### src/rtl/cpu_types_pkg.sv
// Shared CPU/memory-system types: word type, RAM handshake state and the
// cache/RAM arbiter grant state.
package cpu_types_pkg;

  localparam int WORD_W = 32;

  typedef logic [WORD_W-1:0] word_t;

  typedef enum logic [1:0] {
    FREE   = 2'd0,
    BUSY   = 2'd1,
    ACCESS = 2'd2,
    ERROR  = 2'd3
  } ramstate_t;

  typedef enum logic [1:0] {
    IDLE   = 2'd0,
    DGRANT = 2'd1,
    IGRANT = 2'd2
  } arb_state_t;

endpackage

### src/rtl/cache_mem_arbiter.sv
// Single-port RAM arbiter between icache fills and dcache fills/writebacks.
// Dcache has priority unless the icache has waited STARVE_MAX cycles.
//
// state  | meaning
// IDLE   | no grant; decide next owner from current requests and starvation count
// DGRANT | dcache owns the RAM port until ACCESS or it drops its request
// IGRANT | icache owns the RAM port until ACCESS or it drops its request
module cache_mem_arbiter
  import cpu_types_pkg::*;
#(
  parameter int STARVE_MAX = 8,
  parameter int CNT_W      = 4   // 2**CNT_W must exceed STARVE_MAX
) (
  input  logic        CLK,
  input  logic        nRST,
  input  logic        iREN,
  input  logic [31:0] iaddr,
  output logic        iwait,
  output logic [31:0] iload,
  input  logic        dREN,
  input  logic        dWEN,
  input  logic [31:0] daddr,
  input  logic [31:0] dstore,
  output logic        dwait,
  output logic [31:0] dload,
  output logic        ramREN,
  output logic        ramWEN,
  output logic [31:0] ramaddr,
  output logic [31:0] ramstore,
  input  logic [31:0] ramload,
  input  ramstate_t   ramstate
);

  localparam logic [CNT_W-1:0] STARVE_LIM = CNT_W'(STARVE_MAX);
  localparam logic [CNT_W-1:0] CNT_SAT    = '1;

  arb_state_t       state, state_nxt;
  logic [CNT_W-1:0] starve_cnt, starve_nxt;
  logic             d_req, i_starved, i_done;

  always_comb begin
    state_nxt = state;
    ramREN    = 1'b0;
    ramWEN    = 1'b0;
    ramaddr   = '0;
    ramstore  = '0;
    iwait     = 1'b1;
    dwait     = 1'b1;
    iload     = '0;
    dload     = '0;
    i_done    = 1'b0;
    d_req     = dREN | dWEN;
    i_starved = iREN && (starve_cnt >= STARVE_LIM);

    case (state)
      IDLE: begin
        if (d_req && !i_starved) state_nxt = DGRANT;
        else if (iREN)           state_nxt = IGRANT;
      end
      DGRANT: begin
        if (!d_req) begin
          state_nxt = IDLE;
        end else begin
          ramaddr  = daddr;
          ramstore = dstore;
          ramWEN   = dWEN;
          ramREN   = dREN & ~dWEN;
          if (ramstate == ACCESS) begin
            dwait     = 1'b0;
            dload     = ramload;
            state_nxt = IDLE;
          end
        end
      end
      IGRANT: begin
        if (!iREN) begin
          state_nxt = IDLE;
        end else begin
          ramaddr = iaddr;
          ramREN  = 1'b1;
          if (ramstate == ACCESS) begin
            iwait     = 1'b0;
            iload     = ramload;
            i_done    = 1'b1;
            state_nxt = IDLE;
          end
        end
      end
      default: state_nxt = IDLE;
    endcase

    // An access overlapping reset is abandoned: never let a wait drop or an enable reach RAM.
    if (!nRST) begin
      ramREN   = 1'b0;
      ramWEN   = 1'b0;
      ramaddr  = '0;
      ramstore = '0;
      iwait    = 1'b1;
      dwait    = 1'b1;
      iload    = '0;
      dload    = '0;
    end

    if (!iREN || i_done)
      starve_nxt = '0;
    else if (state != IGRANT && starve_cnt != CNT_SAT)
      starve_nxt = starve_cnt + 1'b1;
    else
      starve_nxt = starve_cnt;
  end

  always_ff @(posedge CLK) begin
    if (!nRST) begin
      state      <= IDLE;
      starve_cnt <= '0;
    end else begin
      state      <= state_nxt;
      starve_cnt <= starve_nxt;
    end
  end

endmodule

### config.mk
export PLATFORM = asap7
export DESIGN_NAME = cache_mem_arbiter
export DESIGN_NICKNAME = d
export VERILOG_FILES = /design/src/rtl/cpu_types_pkg.sv /design/src/rtl/cache_mem_arbiter.sv
export SDC_FILE = /design/constraint.sdc
export NUM_CORES = 1
export LEC_CHECK = 0
export BUFFER_PORTS_ARGS = -buffer_cell BUFx2_ASAP7_75t_R
export CAP_MARGIN = 40
export CORE_UTILIZATION = 36
export CORNER = WC
export CTS_CLUSTER_SIZE = 16
export DETAILED_ROUTE_END_ITERATION = 8
export PLACE_DENSITY_LB_ADDON = 0.1
export SYNTH_ARGS = -nofsm -noshare
export SYNTH_HDL_FRONTEND = slang
export SYNTH_SLANG_ARGS = --single-unit
### constraint.sdc
# times in ps, capacitances in fF
create_clock -name CLK -period 740 [get_ports CLK]
set_input_delay 74 -clock CLK [delete_from_list [all_inputs] [get_ports CLK]]
set_output_delay 74 -clock CLK [all_outputs]
set_load 0.5 [all_outputs]
# ---- After elaboration in Yosys (flattened, before gate mapping)
# Cells that the tools add are included.
dict set report totals {
  romBits 0
  elab_cells 59
  memories 0
  reg_bits 6
  ram_bits 0
  latch_bits 0
}
dict set report classes {
  n_mux 37
  n_div 0
  n_shift 0
  addsub 1
  n_reduce_logical 8
  n_bitwise 4
  magnitude_cmp 1
  n_eq_ne 6
  mul 0
}
# op n
set ops {}
lappend ops {{2-to-1 mux 32 bit} 13}
lappend ops {{case mux 32 bit (2 select lines)} 1}
lappend ops {{2-to-1 mux 1 bit} 16}
lappend ops {{2-to-1 mux 2 bit} 5}
lappend ops {{case mux 2 bit (3 select lines)} 1}
lappend ops {{adder 4 x 1 -> 4 bit, second input constant} 1}
lappend ops {{equality test 2 bit, second input constant} 2}
lappend ops {{greater-or-equal comparator 4 bit, second input constant} 1}
lappend ops {{inequality test 4 bit, second input constant} 1}
lappend ops {{logical AND 1 bit} 3}
lappend ops {{inequality test 3 bit, second input constant} 1}
lappend ops {{equality test 2 x 1 -> 1 bit, second input constant} 1}
lappend ops {{zero test 1 bit} 2}
lappend ops {{zero test 2 bit} 1}
lappend ops {{inequality test 2 bit, second input constant} 1}
lappend ops {{inverter 1 bit} 2}
lappend ops {{case mux 1 bit (2 select lines)} 1}
lappend ops {{OR reduction 2 bit} 1}
lappend ops {{bitwise AND 1 bit} 1}
lappend ops {{logical OR 1 bit} 1}
lappend ops {{bitwise OR 1 bit} 1}

# ---- Logic depth before layout (Yosys ltp)
# Gate-level depths: netlist of run 1.
dict set report depth {
  ltp_word 6
  depth_mapped 5
  depth_no_buf 4
}

# ---- Worst setup path before layout of run 1
# Ideal clock, no wire load.
dict set report synth_path {
  kind {reg2out}
  start {register state[0]}
  end {output port ramstore[10]}
  path_stages_with_launch 6
  arrival_ps 303.8
  slack_ps 362.2
  path_cell_list {DFFHQNx1 INVx2 AND4x2 BUFx12f BUFx12f AND2x4}
}
dict set report synth_between {
  elab_chain_len 3
}
# element line_no
set synth_rtl {}
lappend synth_rtl {{start: declaration} cache_mem_arbiter.sv:37} ;# arb_state_t state, state_nxt;
lappend synth_rtl {{start signal: assignment} cache_mem_arbiter.sv:117} ;# state <= state_nxt;
lappend synth_rtl {{equality test 2 x 1 -> 1 bit} cache_mem_arbiter.sv:55} ;# case (state)
lappend synth_rtl {{2-to-1 mux 32 bit} cache_mem_arbiter.sv:55}
lappend synth_rtl {{2-to-1 mux 32 bit} cache_mem_arbiter.sv:93} ;# if (!nRST) begin
lappend synth_rtl {{end: declaration} cache_mem_arbiter.sv:29} ;# output logic [31:0] ramstore,
# Every way passes these cells.

# ---- Worst setup path in the final report of run 1
dict set report layout_path {
  start {register state[0]}
  end {output port ramaddr[12]}
}
dict set report layout_between {
  elab_chain_len 3
}
# element line_no
set layout_rtl {}
lappend layout_rtl {{equality test 2 bit / equality test 2 x 1 -> 1 bit (equally long branches)} cache_mem_arbiter.sv:55}
lappend layout_rtl {{case mux 32 bit (2 select lines) *} cache_mem_arbiter.sv:55}
lappend layout_rtl {{2-to-1 mux 32 bit *} cache_mem_arbiter.sv:93}
lappend layout_rtl {{end: declaration} cache_mem_arbiter.sv:28} ;# output logic [31:0] ramaddr,
# Every way passes the cells marked *; elsewhere a longest branch is shown, timed or not.

==> results of run 1 <==
cell families (layout without fill, tap and decap cells):
kind of cell / count (synthesis) / after routing / synth area share
and+or+nand+nor: 118 / 118 / 0.527
AOI/OAI and AO/OA: 42 / 42 / 0.244
buffers and inverters: 35 / 282 / 0.154
DFF: 6 / 6 / 0.0745
worst max path at each step:
stage	startpoint	to	slack, ps
final	state[0]	ramaddr[12]	155
after global routing	state[0]	ramaddr[12]	138
after CTS	state[0]	ramaddr[12]	161
after detailed placement	state[0]	ramaddr[12]	222
after global placement	dWEN	ramaddr[12]	229
after floorplan	state[0]	ramstore[10]	362
layout by cell type, fill, tap and decap left out:
cell,count
BUFx2,269
AND3x1,60
AO22x2,32
AND2x4,30
INVx1,7
AND2x2,7
AND3x2,6
DFFHQNx1,6
AND4x1,3
AND4x2,3
AO21x1,3
NAND2x1,3
BUFx3,3
INVx2,2
OR3x1,2
AOI21x1,2
OA211x2,2
OAI21x1,2
OR2x2,1
NOR2x1,1
NOR3x1,1
OA21x2,1
OR4x1,1
BUFx6f,1
final cells by class:
cell class / instances / share of cell area
repair buffers: 270 / 0.472
inverters: 9 / 0.0101
flip-flops and latches: 6 / 0.0417
well taps: 58 / 0.0403
multi-input cells: 160 / 0.431
clock buffers: 3 / 0.00521
through the flow:
stage	worst slack, ps	util	hold WS [ps]
3_5_place_dp	222	0.663	112
5_1_grt	138	0.667	58.6
4_1_cts	161	0.667	58.4
6_report	155	0.667	59.4
3_3_place_gp	229	0.663	112
2_1_floorplan	362	-	78.2
power by group through the flow:
stage	sequential, mW	combinational (mW)	clock [mW]
2_1_floorplan	0.00849	0.0124	0
3_3_place_gp	0.00861	0.0251	0
3_5_place_dp	0.00862	0.0254	0
4_1_cts	0.00840	0.0254	0.00603
5_1_grt	0.00842	0.0265	0.00637
6_report	0.00841	0.0253	0.00591
sequential cells by signal, summed over array words and instances (netlist names):
| register | cells |
|---|---|
| starve_cnt | 4 |
| state | 2 |
routing by layer:
metal | up-vias | share of wire | GRT usage
M6 | 0 | 0 | 0
M5 | 0 | 0.15 | 0.0892
M7 | - | 0 | 0
M4 | 189 | 0.15 | 0.0685
M1 | 1221 | - | -
M3 | 349 | 0.39 | 0.219
M2 | 1475 | 0.30 | 0.235
worst max-delay path, stage by stage, from the launching register on:
cell,delay [ps]
DFFHQNx1,108
INVx2,31
AND4x2,135
BUFx6f,92
AO22x2,49
BUFx2,29
==> metrics.md, run 1 <==
| Metric | Value |
|---|---|
| Post-CTS Resized | 0 |
| Maximum vdd drop | ~340 µV |
| Seq cells post-synth | 6 |
| Max_cap viols | 0 |
| Final instance area | roughly 42 µm² |
| Synth warnings | 1 |
| Psw | 12.8 µW |
| CTS tree | built |
| Vias | between 3,000 and 4,000 |
| Most used DFF post-synth | DFFHQNx1 |
| CP Class | register to output pin |
| Hold path cells | 2 |
| Input/output buffers | around 270 |
| DR WL M4 | 171 µm |
| Final Power | just under 40 µW |
| Status | finished, final reports clean |
| Reg2Reg Depth | 4 |
| DR WL/cell | roughly 2.2 µm |
| Initial Util | 0.373 |
| Asr flop ratio synth | 0 |
| Vias per cell | 6.39 |
| Share of cells above drive strength 1 | 0.797 |
| Setup violators final | 0 |
| # nets final | 585 |
| H-Tree Depth | 1 |
| Critical R2R Capture | starve_cnt[2] |
| WL M2 | 327 µm |
| Gate power share | 0.639 |
| Crit. End Element | output pin |
| Gp weighted congestion | slightly below 0.6 |
| Clock Skews | approximately 3.2 ps |
| Hold Path End | state[1] |
| Hold path startpoint | iREN |
| Non-filler instance count after layout | 506 |
| Synthesized instance count | 201 |
| Placed inst area | about 42 µm² |
| ANT cells | 0 |
| DRC Markers | 0 |
| Die W | around 10 µm |
| Sequential share of power | 0.212 |
| CP Launch Type | register |
| Largest net degree at the start of global routing | 66 |
| Slew HR | 0.222 |
| Total GRT Usage | 0.123 |
| Root Driver | BUFx2 |
| Seq/Total Area, Yosys | 0.0745 |
| Final setup TNS | 0 ps |
| Die area | 101 µm² |
| LEAKAGE | 762 nW |
| Max-slew violations | 0 |
| Max clock buf depth | 2 |
| Pwr Density | ~940 mW/mm² |
| Worst R2R Start | state[1] |
| Crit Path Max Fanout | 50 |
| Length of the first detailed-routing pass in iterations | 3 |
| Crit share post-route | 0.791 |
| Synth cell count leaders | AND3x1, AO22x2, AND2x4 |
| FF-to-FF setup slack | around 440 ps |
| Avg Cell Area, Syn | 0.117 µm² |
| Sw frac | 0.324 |
| Die span in y | a little over 10 µm |
| Setup bufs post-CTS | 0 |
| CTS buffer count | 3 |
| M3 wire len | ~440 µm |
| Global route overflow | 0 |
| Hold Vio Cnt, Final | 0 |
| Core area | between 60 and 70 µm² |
| Number of global-route vias before repair | about 3,000 |
| IO Pins | 267 |
| Total wire length | 1110 µm |
| Hold WC Path Type | input port to register |
| Fill cells | approximately 380 |
| Row cnt | 29 |
| Synth-to-layout area growth | 78.9% |
| Cell Int Power | ~26 µW |
| RSZ-0062 raised after global routing | false |
| Most common cell in the synthesized netlist | AND3x1 |
| Largest cells by area after synthesis | AND3x1, AO22x2, AND2x4, DFFHQNx1, BUFx12f |
| Dominant cell type by area after synthesis | AND3x1 |
| DRT iter0 DRCs | ~100 |
| DP HPWL | roughly 950 µm |
| Final ANT Viol Nets | 0 |
| Synth cell types | 27 |
| Post-Syn Nets | ~340 |
| Req. time, crit path | between 600 and 700 ps |
| Clk pwr share | 0.149 |
| First-pass GRT wire length | 1580 µm |
| Area occupied by multi-input gates | between 15 and 20 µm² |
| Clock Sinks | 6 |
| Fmax | ~1.7 GHz |
| Post-Synthesis Cell Area | 23.5 µm² |
| Post-synth top area share | 0.224 |
| Skew-Pair Late Insertion Delay | 53 ps |
| Tmin final | between 500 and 600 ps |
| Sequential Area | between 1.5 and 2 µm² |
| Hold_buf cts | 0 |
| Arr. time, crit path | 511 ps |
| Actual slew at the worst max-slew pin | 249 ps |
| Clock transition at path regs | between 20 and 25 ps |
| Cells after DPL | between 500 and 600 |
Power figures use the tool's default switching activity.
==> inputs of run 2 (changes only) <==
--- a/config.mk
+++ b/config.mk
@@ -5,9 +5,10 @@
 export SDC_FILE = /design/constraint.sdc
 export NUM_CORES = 1
 export LEC_CHECK = 0
+export ABC_AREA = 1
 export BUFFER_PORTS_ARGS = -buffer_cell BUFx2_ASAP7_75t_R
 export CAP_MARGIN = 40
-export CORE_UTILIZATION = 36
+export CORE_UTILIZATION = 31
 export CORNER = WC
 export CTS_CLUSTER_SIZE = 16
 export DETAILED_ROUTE_END_ITERATION = 8
==> constraint.sdc (replaced) <==
# times in ps, capacitances in fF
create_clock -name CLK -period 528 [get_ports CLK]
set_input_delay 52.8 -clock CLK [delete_from_list [all_inputs] [get_ports CLK]]
set_output_delay 52.8 -clock CLK [all_outputs]
set_load 0.5 [all_outputs]
==> run 2 against run 1 <==
Compared with the run above:
- critical path depth up 1
- global-route usage shrank 2.1 points
- combinational power increased by 77%
- power up 64%
- clock power up 38%
- wire length rose by 2.3%
- via count increased by 9.4%
- clock skew fell by 0.51 ps
- die area up 23%
- critical path type unchanged
- largest cell class unchanged
==> metrics.md, run 2 <==
| Metric | Value |
|---|---|
| Row cnt | 33 (+14%) |
| Setup violators final | 0 (unchanged) |
| Largest net degree at the start of global routing | 66 (unchanged) |
| Fill cells | 528 (+40%) |
| Actual slew at the worst max-slew pin | 190 ps (-58.7 ps) |
| FF-to-FF setup slack | 167 ps (-274 ps) |
| Maximum vdd drop | 729 µV (+110%) |
| Synthesized instance count | 284 (+41%) |
| Seq cells post-synth | 6 (unchanged) |
| Global route overflow | 0 (unchanged) |
| Die W | 11.2 µm (+11%) |
| Reg2Reg Depth | 6 (+2) |
| Largest Register | starve_cnt |
| Synth cell count leaders | AND3x1, INVx1, OAI22x1 |
| Input/output buffers | 266 (unchanged) |
| DR WL/cell | 1.89 µm (-14%) |
| Gp weighted congestion | 0.590 (+0.25%) |
| Clock Sinks | 6 (unchanged) |
| Die span in y | 11.2 µm (+11%) |
| IO Pins | 267 (unchanged) |
| Seq/Total Area, Yosys | 0.0667 (-0.00779) |
| Area occupied by multi-input gates | 17.7 µm² (-2.5%) |
| Die area | 125 µm² (+23%) |
| First-pass GRT wire length | 1670 µm (+5.6%) |
| Share of cells above drive strength 1 | 0.538 (-0.258) |
| Hold_buf cts | 0 (unchanged) |
| Hold WC Path Type | input port to register |
| Status | finished, final reports clean |
| Final ANT Viol Nets | 0 (unchanged) |
| Most used DFF post-synth | DFFHQNx1 |
| Avg Cell Area, Syn | 0.0923 µm² (-21%) |
| Largest cells by area after synthesis | AND3x1, OAI22x1, INVx1, DFFHQNx1, BUFx6f |
| Arr. time, crit path | 446 ps (-65 ps) |
| Vias | 3,538 (+9.4%) |
| CP Launch Type | register |
| RSZ-0062 raised after global routing | false |
| Post-Syn Nets | 419 (+25%) |
| CTS tree | built |
| Pwr Density | 1440 mW/mm² (+52%) |
| Tmin final | about 500 ps |
| Length of the first detailed-routing pass in iterations | 4 (+1) |
| Crit. End Element | output pin |
| Final instance area | 45.2 µm² (+7.7%) |
| Core area | 81.3 µm² (+29%) |
| Worst R2R Start | state[0] |
| Largest registers | starve_cnt: 4 flops, state: 2 flops |
| Max reg flops | 4 (unchanged) |
| Req. time, crit path | 475 ps (-191 ps) |
| Total GRT Usage | 0.102 (-0.0215) |
| Post-Synthesis Cell Area | 26.2 µm² (+12%) |
| Crit Path Max Fanout | 65 (+30%) |
| Number of global-route vias before repair | 3,433 (+15%) |
| LEAKAGE | 711 nW (-6.7%) |
| Max clock buf depth | 2 (unchanged) |
| DP HPWL | 971 µm (+2.4%) |
| Most frequent cells in the layout | BUFx2, AND3x1, INVx1 |
| Worst hold slack | 43.2 ps (-16.1 ps) |
| Fmax | about 2 GHz |
| ANT cells | 0 (unchanged) |
| Clock Skews | 2.66 ps (-0.508 ps) |
| Initial Util | 0.322 (-0.0502) |
| Synth warnings | 1 (unchanged) |
| Total wire length | 1130 µm (+2.3%) |
| Sequential Area | 1.75 µm² (unchanged) |
| Crit share post-route | 0.945 |
| Hold path cells | 3 (+1) |
| Placed inst area | 45.0 µm² (+7.7%) |
| # nets final | 670 (+15%) |
| DRC Markers | 0 (unchanged) |
| Clock transition at path regs | 19 ps (about the same) |
| Hold Path End | state[1] |
| CP Class | register to output pin |
| Skew-Pair Late Insertion Delay | 52 ps (about the same) |
| Final setup TNS | 0 ps (unchanged) |
| Max_cap viols | 0 (unchanged) |
| DRT iter0 DRCs | 135 (+34%) |
| Slew HR | 0.406 (+0.183) |
| Root Driver | BUFx2 |
| CTS buffer count | 3 (unchanged) |
| Synth-to-layout area growth | 72.5% |
| Dominant cell type by area after synthesis | AND3x1 |
| Vias per cell | 5.91 (-7.6%) |
| Hold Vio Cnt, Final | 0 (unchanged) |
| Critical R2R Capture | state[0] |
| Post-synth top area share | 0.314 (+0.0901) |
| Hold path startpoint | nRST |
| Asr flop ratio synth | 0 (unchanged) |
| Most common cell in the synthesized netlist | AND3x1 |
| Synth cell types | 24 (-11%) |
| H-Tree Depth | 1 (unchanged) |
| Max-slew violations | 0 (unchanged) |
| Commonest non-fill, non-tap cell in the layout | BUFx2 |
-- run 2: changes by cell type in the layout (fill, tap and decap cells not counted), sizes merged, moves of 9 or more --
cell	previous run	this run
AND3	66	94
NOR2	1	10
NAND2	3	13
OAI22	0	32
AND2	37	3
INV	9	81
AO22	32	0
-- run 2: per-stage QoR --
stage	util	total power [mW]	std cells	setup slack [ps]
3_5_place_dp	0.553	0.0574	596	76.5
5_1_grt	0.556	0.0682	599	5.35
6_report	0.556	0.0651	599	29.1
4_1_cts	0.556	0.0655	599	15.2
3_3_place_gp	0.553	0.0571	596	75.2
2_1_floorplan	-	0.0378	284	178
-- run 2: logic make-up after synthesis --
logic type | share of synthesized area
compound gates | 0.240
xor+xnor | 0.00612
buf+inv | 0.260
flops | 0.0667
simple gates | 0.428
-- run 2: area by class of cell --
type | instances | area share
multi-input cells | 171 | 0.390
well taps | 66 | 0.0426
inverters | 81 | 0.0806
repair buffers | 272 | 0.443
flip-flops and latches | 6 | 0.0387
clock buffers | 3 | 0.00484
-- run 2: worst max-delay path by stage --
stage                     slack (ps)     start           end  depth (start not counted)
after floorplan                  178  state[0]   ramaddr[10]                          6
after CTS                         15  state[0]  ramstore[20]                          6
final                             29  state[0]  ramstore[22]                          6
after global placement            75  state[0]  ramstore[10]                          6
after global routing               5  state[0]  ramstore[24]                          6
after detailed placement          76  state[0]  ramstore[27]                          6
-- run 2: repair_timing --
action                                  in CTS  in global routing
endpoints found under the hold margin        0                  0
endpoints found under the setup margin       0                 52
resized for setup                            0                  1
setup buffers                                0                  0
-- run 2: power by group --
group          internal, mW  switching [mW]  leakage [nW]
logic                0.0225          0.0215           692
clock network       0.00448         0.00367          2.83
registers            0.0114        0.000859          16.0
-- run 2: routing by layer --
metal  track usage  vias up  wire [µm]  share of wire
M1               -     1420          -              -
M2           0.198     1623        342           0.30
M3           0.188      342        461           0.41
M4          0.0633      153        196           0.17
M5          0.0529        0        129           0.11
M6               0        0          0              0
M7               0        -          0              0
-- run 2: critical path, stage by stage (launching register included) --
cell	delay [ps]
DFFHQNx1	107
INVx1	29
NAND2x1	18
NOR2x1	22
BUFx4	105
AND3x1	67
BUFx2	29
==> inputs of run 3 (changes only) <==
--- a/config.mk
+++ b/config.mk
@@ -8,8 +8,9 @@
 export ABC_AREA = 1
 export BUFFER_PORTS_ARGS = -buffer_cell BUFx2_ASAP7_75t_R
 export CAP_MARGIN = 40
-export CORE_UTILIZATION = 31
+export CORE_UTILIZATION = 32
 export CORNER = WC
+export CTS_BUF_LIST = BUFx8_ASAP7_75t_R
 export CTS_CLUSTER_SIZE = 16
 export DETAILED_ROUTE_END_ITERATION = 8
 export PLACE_DENSITY_LB_ADDON = 0.1
==> run 3 against run 2 <==
Compared with the run above:
- register-to-register slack got worse by 19 ps
- sequential share of layout area barely moved
- first-iteration DRC count rose by 4.4%
- sequential cell count did not move
- clock power rose by 130%
- worst setup slack got worse by 5.1 ps
- via count fell by 0.31%
- core utilization rose by 1.3 points
==> metrics.md, run 3 (synthesized netlist as in run 2, its figures left out) <==
| Metric | Value |
|---|---|
| Post-Route Utilization | 0.569 (+0.0128) |
| Max reg flops | 4 (unchanged) |
| Clock transition at path regs | 14 ps (-5 ps) |
| Vias | 3,527 (-0.31%) |
| Commonest non-fill, non-tap cell in the layout | BUFx2 |
| Arr. time, crit path | 451 ps (+5 ps) |
| Clock Sinks | 6 (unchanged) |
| Clock Skews | 0.757 ps (-1.91 ps) |
| DR WL/cell | 1.87 µm (-0.71%) |
| Placed inst area | 45.0 µm² (about the same) |
| Non-filler instance count after layout | 599 (unchanged) |
| Maximum vdd drop | 914 µV (+25%) |
| Largest net degree at the start of global routing | 66 (unchanged) |
| Input/output buffers | 266 (unchanged) |
| Global route overflow | 0 (unchanged) |
| Grt peak-use layer | M2 |
| First-pass GRT wire length | 1670 µm (+0.30%) |
| Final instance area | 45.7 µm² (+1.1%) |
| Top delay family on crit path | buffers and inverters |
| Post-route setup slack | 24.0 ps (-5.08 ps) |
| Die W | 11.1 µm (-1.3%) |
| Largest registers | starve_cnt: 4 flops, state: 2 flops |
| Worst setup path end | dload[31] |
| CP Launch Type | register |
| H-Tree Depth | 1 (unchanged) |
| DRC Markers | 0 (unchanged) |
| Root Driver | BUFx8 |
| Max-slew violations | 0 (unchanged) |
| FF-to-FF setup slack | 148 ps (-19 ps) |
| Core area | 80.4 µm² (-1.2%) |
| Setup violators final | 0 (unchanged) |
| Length of the first detailed-routing pass in iterations | 4 (unchanged) |
| Crit share post-route | 0.955 (+0.00962) |
| Worst-path cell chain | INVx1 -> NAND2x1 -> NOR2x1 -> BUFx4 -> NAND2x2 -> NOR2x1 -> BUFx2 |
| Final setup TNS | 0 ps (unchanged) |
| Reg2Reg Depth | 6 (unchanged) |
| # nets final | 670 (unchanged) |
| M3 Use GR | 0.192 (+0.00333) |
| Hold WC Path Type | input port to register |
| Row cnt | 33 (unchanged) |
| Final Power | 75.9 µW (+17%) |
| RSZ-0062 raised after global routing | false |
| Initial Util | 0.326 (+0.00386) |
| Tmin final | 504 ps (+5.08 ps) |
| Skew-Pair Late Insertion Delay | 58 ps (+5 ps) |
| Number of global-route vias before repair | 3,421 (-0.35%) |
| Total wire length | 1120 µm (-0.71%) |
| Actual slew at the worst max-slew pin | 197 ps (+7.03 ps) |
| M2 usage | 0.206 (+0.00757) |
| Final ANT Viol Nets | 0 (unchanged) |
| Max clock buf depth | 2 (unchanged) |
| Gp weighted congestion | 0.594 (+0.58%) |
| Worst hold slack | 38.5 ps (-4.73 ps) |
| IO Pins | 267 (unchanged) |
| Worst R2R Start | state[0] |
| Synth-to-layout area growth | 74.4% |
| Critical R2R Capture | state[0] |
| Cell repeated most along the worst path | NOR2x1 |
| Status | finished, final reports clean |
| Largest Register | starve_cnt |
| Die area | 122 µm² (-2.6%) |
| Die span in y | 11.1 µm (-1.3%) |
| CTS buffer count | 3 (unchanged) |
| CTS tree | built |
| Global routing usage on M4 | 0.0634 (+0.0000917) |
| Crit-path max cell delay | 105 ps (about the same) |
| Max_cap viols | 0 (unchanged) |
| Req. time, crit path | 475 ps (about the same) |
| DRT iter0 DRCs | 141 (+4.4%) |
| Most frequent cells in the layout | BUFx2, AND3x1, INVx1 |
| Cells after DPL | 596 (unchanged) |
| DP HPWL | 952 µm (-1.9%) |
| Pwr Density | 1660 mW/mm² (+15%) |
| Crit Path Max Fanout | 65 (unchanged) |
| Critical Path Start | state[0] |
| Fmax | 1.98 GHz (-1.0%) |
| Share of cells above drive strength 1 | 0.538 (unchanged) |
| Crit. End Element | output pin |
| ANT cells | 0 (unchanged) |
| Setup bufs post-CTS | 0 (unchanged) |
| WP buf/inv | 3 (unchanged) |
| CP Class | register to output pin |
| DP Worst Slack | 76.3 ps (-0.192 ps) |
| Vias per cell | 5.89 (-0.31%) |
| CP Depth | 7 (+1) |
| Hold Vio Cnt, Final | 0 (unchanged) |
| CP max-delay cell | DFFHQNx1 |
| Total GRT Usage | 0.105 (+0.00334) |
| Slew HR | 0.384 (-0.0220) |
| LEAKAGE | 719 nW (+1.1%) |
run 3: power breakdown:
group | switching (mW) | internal, mW
sequential | 0.000840 | 0.0114
clock | 0.00413 | 0.0150
combinational | 0.0214 | 0.0224
total | 0.0264 | 0.0488
run 3: area by class of cell:
class	instances	area, µm²
timing repair buffer	272	20.0
clock buffer	3	0.525
inverter	81	3.85
multi-input combinational	171	17.7
fill	514	34.6
sequential	6	1.75
tap	66	1.92
run 3: worst min-delay path, stage by stage:
cell and delay (ps):
BUFx2 31, AOI21x1 19, AOI21x1 11
run 3: timing repair:
action,in CTS,in global routing
hold endpoints to repair,0,0
gates resized for setup,0,2
hold buffers,0,0
setup endpoints to repair,0,76
run 3: worst min-delay path by stage:
stage,slack (ps),cells past startpoint,start,to
after CTS,39,3,nRST,state[1]
after detailed placement,101,3,nRST,state[1]
after floorplan,85,3,iREN,state[1]
after global placement,100,3,nRST,state[1]
after global routing,43,3,nRST,state[1]
final,39,3,nRST,state[1]
run 3: layer usage:
layer / wire length (µm) / share of wire
M4: 183 / 0.16
M7: 0 / 0
M2: 350 / 0.31
M5: 127 / 0.11
M6: 0 / 0
M3: 460 / 0.41
